**config.mk**
```make
export PLATFORM = ihp-sg13g2
export DESIGN_NAME = data_ram_arbiter_flat
export DESIGN_NICKNAME = d
export VERILOG_FILES = /design/src/rtl/ram_arb_pkg.sv /design/src/rtl/data_ram_arbiter_if.sv /design/src/rtl/data_ram_arbiter.sv /design/src/flat_wrapper.sv
export SDC_FILE = /design/constraint.sdc
export NUM_CORES = 1
export LEC_CHECK = 0
export BUFFER_PORTS_ARGS = -buffer_cell sg13g2_buf_4
export CAP_MARGIN = 20
export CORE_AREA = 18 18 81 84
export DETAILED_ROUTE_END_ITERATION = 16
export DIE_AREA = 0 0 99 102
export GPL_TIMING_DRIVEN = 1
export MAX_ROUTING_LAYER = Metal4
export PLACE_DENSITY = 0.72
export SLEW_MARGIN = 5
export SYNTH_ARGS = -nofsm -noshare
export SYNTH_HDL_FRONTEND = slang
export SYNTH_SLANG_ARGS = --single-unit
```
**constraint.sdc**
```tcl
create_clock -name clk -period 1.4 [get_ports clk]
set_input_delay 0.21 -clock clk [delete_from_list [all_inputs] [get_ports clk]]
set_output_delay 0.21 -clock clk [all_outputs]
set_load 0.02 [all_outputs]
```
**src/rtl/ram_arb_pkg.sv**
```systemverilog
// ram_arb_pkg: types and constants shared by the data RAM arbiter and the core.
//   owner_e     - identifies which requester owns the RAM port
//   RAM_ADDR_W  - data RAM address width (128 words)
//   RAM_DATA_W  - data RAM word width
//   CNT_W       - width of the burst counter
//   sat_inc()   - increment that saturates at a limit
package ram_arb_pkg;

  typedef enum logic {
    OWN_CPU = 1'b0,
    OWN_DBG = 1'b1
  } owner_e;

  localparam int RAM_ADDR_W = 7;
  localparam int RAM_DATA_W = 8;
  localparam int CNT_W      = 4;

  // Increment v by one but never beyond lim.
  function automatic logic [CNT_W-1:0] sat_inc(input logic [CNT_W-1:0] v,
                                               input logic [CNT_W-1:0] lim);
    logic [CNT_W-1:0] r;
    if (v >= lim) begin
      r = lim;
    end else begin
      r = v + 4'd1;
    end
    return r;
  endfunction

endpackage

```
**src/rtl/data_ram_arbiter_if.sv**
```systemverilog
// data_ram_arbiter_if: one requester's access channel to the shared data RAM.
//   req/we/addr/wdata - request driven by the requester (master)
//   gnt               - access accepted this cycle (combinational)
//   rvalid/rdata      - read return, exactly one cycle after a granted read
interface data_ram_arbiter_if #(
  parameter int ADDR_W = 7,
  parameter int DATA_W = 8
);

  logic              req;
  logic              we;
  logic [ADDR_W-1:0] addr;
  logic [DATA_W-1:0] wdata;
  logic              gnt;
  logic              rvalid;
  logic [DATA_W-1:0] rdata;

  modport master (
    output req, we, addr, wdata,
    input  gnt, rvalid, rdata
  );

  modport slave (
    input  req, we, addr, wdata,
    output gnt, rvalid, rdata
  );

endinterface

```
**src/rtl/data_ram_arbiter.sv**
```systemverilog
// data_ram_arbiter: shares the single-port data RAM between the CPU execute
// stage and the debug/DMA port. Sticky grant with a burst limit; read data is
// routed back to whichever requester issued the read one cycle earlier.
//   clk, rst    - clock, synchronous active-high reset
//   cpu_if      - CPU request channel (slave side)
//   dbg_if      - debug/DMA request channel (slave side)
//   ram_addr_o  - RAM address
//   ram_data_o  - RAM write data
//   ram_en_o    - RAM write enable
//   ram_q_i     - RAM registered read data
module data_ram_arbiter
  import ram_arb_pkg::*;
#(
  parameter int ADDR_W    = RAM_ADDR_W,
  parameter int DATA_W    = RAM_DATA_W,
  parameter int MAX_BURST = 4
) (
  input  logic              clk,
  input  logic              rst,
  data_ram_arbiter_if.slave cpu_if,
  data_ram_arbiter_if.slave dbg_if,
  output logic [ADDR_W-1:0] ram_addr_o,
  output logic [DATA_W-1:0] ram_data_o,
  output logic              ram_en_o,
  input  logic [DATA_W-1:0] ram_q_i
);

  localparam logic [CNT_W-1:0] MAX_BURST_C = CNT_W'(MAX_BURST);

  owner_e           last_q, last_d;
  logic [CNT_W-1:0] cnt_q, cnt_d;
  logic             rp_cpu_q, rp_cpu_d;
  logic             rp_dbg_q, rp_dbg_d;

  logic             cpu_gnt;
  logic             dbg_gnt;
  owner_e           winner;

  // Arbiter state and read-pending flags.
  always_ff @(posedge clk) begin
    if (rst) begin
      last_q   <= OWN_CPU;
      cnt_q    <= 4'd0;
      rp_cpu_q <= 1'b0;
      rp_dbg_q <= 1'b0;
    end else begin
      last_q   <= last_d;
      cnt_q    <= cnt_d;
      rp_cpu_q <= rp_cpu_d;
      rp_dbg_q <= rp_dbg_d;
    end
  end

  // Grant decision, RAM port muxing and next arbiter state.
  always_comb begin
    cpu_gnt    = 1'b0;
    dbg_gnt    = 1'b0;
    winner     = last_q;
    ram_addr_o = {ADDR_W{1'b0}};
    ram_data_o = {DATA_W{1'b0}};
    ram_en_o   = 1'b0;
    last_d     = last_q;
    cnt_d      = cnt_q;

    if (cpu_if.req && dbg_if.req) begin
      // Stay with the current owner until it has used its burst allowance.
      if (cnt_q < MAX_BURST_C) begin
        winner = last_q;
      end else begin
        winner = (last_q == OWN_CPU) ? OWN_DBG : OWN_CPU;
      end
      cpu_gnt = (winner == OWN_CPU);
      dbg_gnt = (winner == OWN_DBG);
    end else if (cpu_if.req) begin
      cpu_gnt = 1'b1;
    end else if (dbg_if.req) begin
      dbg_gnt = 1'b1;
    end else begin
      cpu_gnt = 1'b0;
      dbg_gnt = 1'b0;
    end

    if (cpu_gnt) begin
      ram_addr_o = cpu_if.addr;
      ram_data_o = cpu_if.wdata;
      ram_en_o   = cpu_if.we;
    end else if (dbg_gnt) begin
      ram_addr_o = dbg_if.addr;
      ram_data_o = dbg_if.wdata;
      ram_en_o   = dbg_if.we;
    end else begin
      ram_addr_o = {ADDR_W{1'b0}};
      ram_data_o = {DATA_W{1'b0}};
      ram_en_o   = 1'b0;
    end

    if (cpu_gnt || dbg_gnt) begin
      if ((cpu_gnt ? OWN_CPU : OWN_DBG) == last_q) begin
        cnt_d = sat_inc(cnt_q, MAX_BURST_C);
      end else begin
        last_d = cpu_gnt ? OWN_CPU : OWN_DBG;
        cnt_d  = 4'd1;
      end
    end else begin
      // An idle cycle ends the burst; ownership is remembered.
      cnt_d = 4'd0;
    end

    rp_cpu_d = cpu_gnt && !cpu_if.we;
    rp_dbg_d = dbg_gnt && !dbg_if.we;
  end

  assign cpu_if.gnt    = cpu_gnt;
  assign dbg_if.gnt    = dbg_gnt;
  assign cpu_if.rvalid = rp_cpu_q;
  assign dbg_if.rvalid = rp_dbg_q;
  // Read data is gated so an idle port never sees the other port's data.
  assign cpu_if.rdata  = rp_cpu_q ? ram_q_i : {DATA_W{1'b0}};
  assign dbg_if.rdata  = rp_dbg_q ? ram_q_i : {DATA_W{1'b0}};

endmodule

```
**src/flat_wrapper.sv**
```systemverilog
// flat-port wrapper written by rule: the top's interface ports become plain ports
module data_ram_arbiter_flat import ram_arb_pkg::*;
#(
  parameter int ADDR_W    = RAM_ADDR_W,
  parameter int DATA_W    = RAM_DATA_W,
  parameter int MAX_BURST = 4
)
  (clk, rst, ram_addr_o, ram_data_o, ram_en_o, ram_q_i, cpu_if_req, cpu_if_we, cpu_if_addr, cpu_if_wdata, cpu_if_gnt, cpu_if_rvalid, cpu_if_rdata, dbg_if_req, dbg_if_we, dbg_if_addr, dbg_if_wdata, dbg_if_gnt, dbg_if_rvalid, dbg_if_rdata);
  data_ram_arbiter_if #(.ADDR_W(ADDR_W), .DATA_W(DATA_W)) cpu_if_i ();
  data_ram_arbiter_if #(.ADDR_W(ADDR_W), .DATA_W(DATA_W)) dbg_if_i ();
  input  logic clk;
  input  logic rst;
  output logic [ADDR_W-1:0] ram_addr_o;
  output logic [DATA_W-1:0] ram_data_o;
  output logic ram_en_o;
  input  logic [DATA_W-1:0] ram_q_i;
  input wire logic [$bits(cpu_if_i.req)-1:0] cpu_if_req;
  input wire logic [$bits(cpu_if_i.we)-1:0] cpu_if_we;
  input wire logic [$bits(cpu_if_i.addr)-1:0] cpu_if_addr;
  input wire logic [$bits(cpu_if_i.wdata)-1:0] cpu_if_wdata;
  output wire logic [$bits(cpu_if_i.gnt)-1:0] cpu_if_gnt;
  output wire logic [$bits(cpu_if_i.rvalid)-1:0] cpu_if_rvalid;
  output wire logic [$bits(cpu_if_i.rdata)-1:0] cpu_if_rdata;
  input wire logic [$bits(dbg_if_i.req)-1:0] dbg_if_req;
  input wire logic [$bits(dbg_if_i.we)-1:0] dbg_if_we;
  input wire logic [$bits(dbg_if_i.addr)-1:0] dbg_if_addr;
  input wire logic [$bits(dbg_if_i.wdata)-1:0] dbg_if_wdata;
  output wire logic [$bits(dbg_if_i.gnt)-1:0] dbg_if_gnt;
  output wire logic [$bits(dbg_if_i.rvalid)-1:0] dbg_if_rvalid;
  output wire logic [$bits(dbg_if_i.rdata)-1:0] dbg_if_rdata;
  assign cpu_if_i.req = cpu_if_req;
  assign cpu_if_i.we = cpu_if_we;
  assign cpu_if_i.addr = cpu_if_addr;
  assign cpu_if_i.wdata = cpu_if_wdata;
  assign cpu_if_gnt = cpu_if_i.gnt;
  assign cpu_if_rvalid = cpu_if_i.rvalid;
  assign cpu_if_rdata = cpu_if_i.rdata;
  assign dbg_if_i.req = dbg_if_req;
  assign dbg_if_i.we = dbg_if_we;
  assign dbg_if_i.addr = dbg_if_addr;
  assign dbg_if_i.wdata = dbg_if_wdata;
  assign dbg_if_gnt = dbg_if_i.gnt;
  assign dbg_if_rvalid = dbg_if_i.rvalid;
  assign dbg_if_rdata = dbg_if_i.rdata;
  data_ram_arbiter #(.ADDR_W(ADDR_W), .DATA_W(DATA_W), .MAX_BURST(MAX_BURST)) u_core (.clk(clk), .rst(rst), .cpu_if(cpu_if_i), .dbg_if(dbg_if_i), .ram_addr_o(ram_addr_o), .ram_data_o(ram_data_o), .ram_en_o(ram_en_o), .ram_q_i(ram_q_i));
endmodule
```
==> results.tsv <==
metric	value	unit
status	finished, final reports clean	
yosysTopAreaCellShare	0.259	
cts-root-buf	buf_2	
drc	0	
initial_core_util	0.330	
use_metal4	0	
tightest_slew	0.144	ns
grt_pass1_vias	926	
grt_max_degree	9	
synth_seq_area_share	0.259	
drt_first_pass_iters	4	
cts.path.max_buffers	2	
finalHoldViolCount	0	
ios	80	
die_h	102	um
die_x	99	um
drv_fanout	0	
clock.fmax	776	MHz
tapCellCount	0	
grtUsagemetal3	0.0981	
intPower	0.000504	W
dp_hpwl	4.12	mm
min_period_over_period	0.921	
numCtsBuffers	3	
crit_type	reg -> out	
viasPerCell	4.64	
synth_cell_types	22	
power	0.000669	W
cts_tree	done	
synth.cell_area	1320	um2
syn_avg_cell_area	14.7	um2
synth_ff_type	dfrbpq_1	
p_per_area	264	nW/um2
power_frac_comb	0.437	
ir_drop	0.00388	V
rsz0062_at_grt	no	
finalSetupTns	0	ns
final_layout_size_suffix_gt1_frac	0.530	
grt_antenna_before_repair	0	
n_antenna_cell	0	
grt_most_used_layer	Metal2	
report.final.slew_viol_count	0	
finClkSkew	0.00595	ns
synth_area_leader_cell	dfrbpq_1	
io_buffers	79	
grt_pass1_wl	6.64	mm
cts_setup_buffers	0	
synthCells	90	
cp-end-kind	output pin	
switching_share	0.246	
gr-usage-metal2	0.153	
dp_cells	179	
ys_seq_elements	7	
detail_route.wl_per_cell	24.5	um
maxCapViolations	0	
hp-class	in -> reg	
yosys-top-cells-area	dfrbpq_1 26%, and2_1 22%, mux2_2 14%	
grt_use_total	0.0850	
ys_warn_count	1	
yosysMostFrequentCell	and2_1	
synth_common_cells	32 x and2_1, 9 x mux2_1, 9 x mux2_2, 7 x dfrbpq_1, 7 x o21ai_1	
clk_latency	0.15	ns
finalWeightedCongestion	0.744	
fin_nets	228	
worstPathRequired	1.19	ns
fin_crit	1.29	ns
start_kind	flop	
power_leakage	119	nW
setup_viol	0	
fin_ws	0.111	ns
postRouteWirelength	4.49	mm
core_area	4010	um2
dr.first_iter.drc_count	25	
switchingPower	0.000165	W
rows	17	
htreeDepth	1	
crit_fanout	8	
max_slew_margin	0.943	
clk_pin_slew	0.05	ns
vias	849	
p_seq_frac	0.429	
p_clk_frac	0.134	
fill_cells	211	
dieArea	10100	um2
dp_slack	0.193	ns
critPathArrivalTime	1.08	ns
final_cell_count_no_fill	183	
ant_nets	0	
cts_sinks	7	
grt_overflow	0	
synthToLayoutAreaGrowth	91.9	%
-- logic make-up (layout without fill, tap and decap cells) --
logic type | count (synthesis) | count (layout) | synth area share
multiplexers | 18 | 18 | 0.259
other | 2 | 8 | 0.0110
flip-flops | 7 | 7 | 0.259
AO/OA/AOI/OAI | 12 | 12 | 0.0864
XOR/XNOR | 2 | 2 | 0.0219
AND/OR/NAND/NOR | 41 | 41 | 0.283
buffers and inverters | 8 | 95 | 0.0796
-- power groups by stage --
stage                     clock [W]  combinational, W  sequential, W
final                     0.0000893          0.000293       0.000287
after global routing       0.000103          0.000312       0.000288
after CTS                 0.0000928          0.000292       0.000286
after detailed placement          0          0.000290       0.000290
after global placement            0          0.000286       0.000289
after floorplan                   0          0.000143       0.000292
-- worst max-delay path: stages, from the launching register on --
cell,delay (ns)
dfrbpq_1,0.19
nor2_2,0.07
xnor2_1,0.10
a21o_2,0.15
buf_4,0.13
mux2_2,0.19
buf_4,0.09
-- through the flow --
step	hold WS (ns)	utilization	cell area, um2
detailed placement	0.324	0.621	2490
floorplan	0.266	-	1370
global placement	0.319	0.621	2490
finish	0.195	0.633	2540
global route	0.185	0.633	2540
CTS	0.191	0.629	2520
-- final timing paths --
kind                          end  depth (start not counted)  slack, ns       startpoint
min          u_core.dbg_if.rvalid                          2       0.19        dbg_if_we
max                 ram_addr_o[1]                          6       0.11  u_core.cnt_q[2]
max reg2reg       u_core.cnt_q[1]                          5       0.50  u_core.cnt_q[2]
min reg2reg       u_core.cnt_q[0]                          1       0.33    u_core.last_q
-- cell type report --
| cell class | instances | area [um2] | area share |
|---|---|---|---|
| sequential | 7 | 345 | 0.136 |
| multi-input combinational | 73 | 862 | 0.340 |
| timing repair buffer | 87 | 1220 | 0.480 |
| clock buffer | 3 | 27.2 | 0.0107 |
| tie | 8 | 58.1 | 0.0229 |
| clock inverter | 1 | 5.44 | 0.00214 |
| inverter | 4 | 21.8 | 0.00858 |
-- state kept, by name, indices dropped and copies added (netlist names) --
register and flops:
u_core.cnt_q 4, u_core.cpu_if.rvalid 1, u_core.dbg_if.rvalid 1, u_core.last_q 1
-- what timing repair did --
action                                  in CTS  in global routing
hold buffers                                 0                  0
gates resized for setup                      0                  4
endpoints found under the setup margin       0                 15
-- metal layers --
layer   vias up  routed length (um)
Metal1      487                   -
Metal5        -                   0
Metal4        0                  29
Metal3        8                2110
Metal2      354                2350
-- cells in the final DEF, fill, tap and decap left out --
cell	count
nor2_1	1
nand2_1	1
inv_1	5
a21oi_1	3
tielo	1
mux2_2	9
buf_1	6
and2_1	32
o21ai_1	7
nor2_2	1
buf_2	3
xnor2_1	2
nor3_1	3
a22oi_1	1
or2_2	1
mux2_1	9
tiehi	7
buf_4	81
dfrbpq_2	1
nand3_1	1
dfrbpq_1	6
nor4_1	1
a21o_2	1
(Power assumes the default switching activity.)
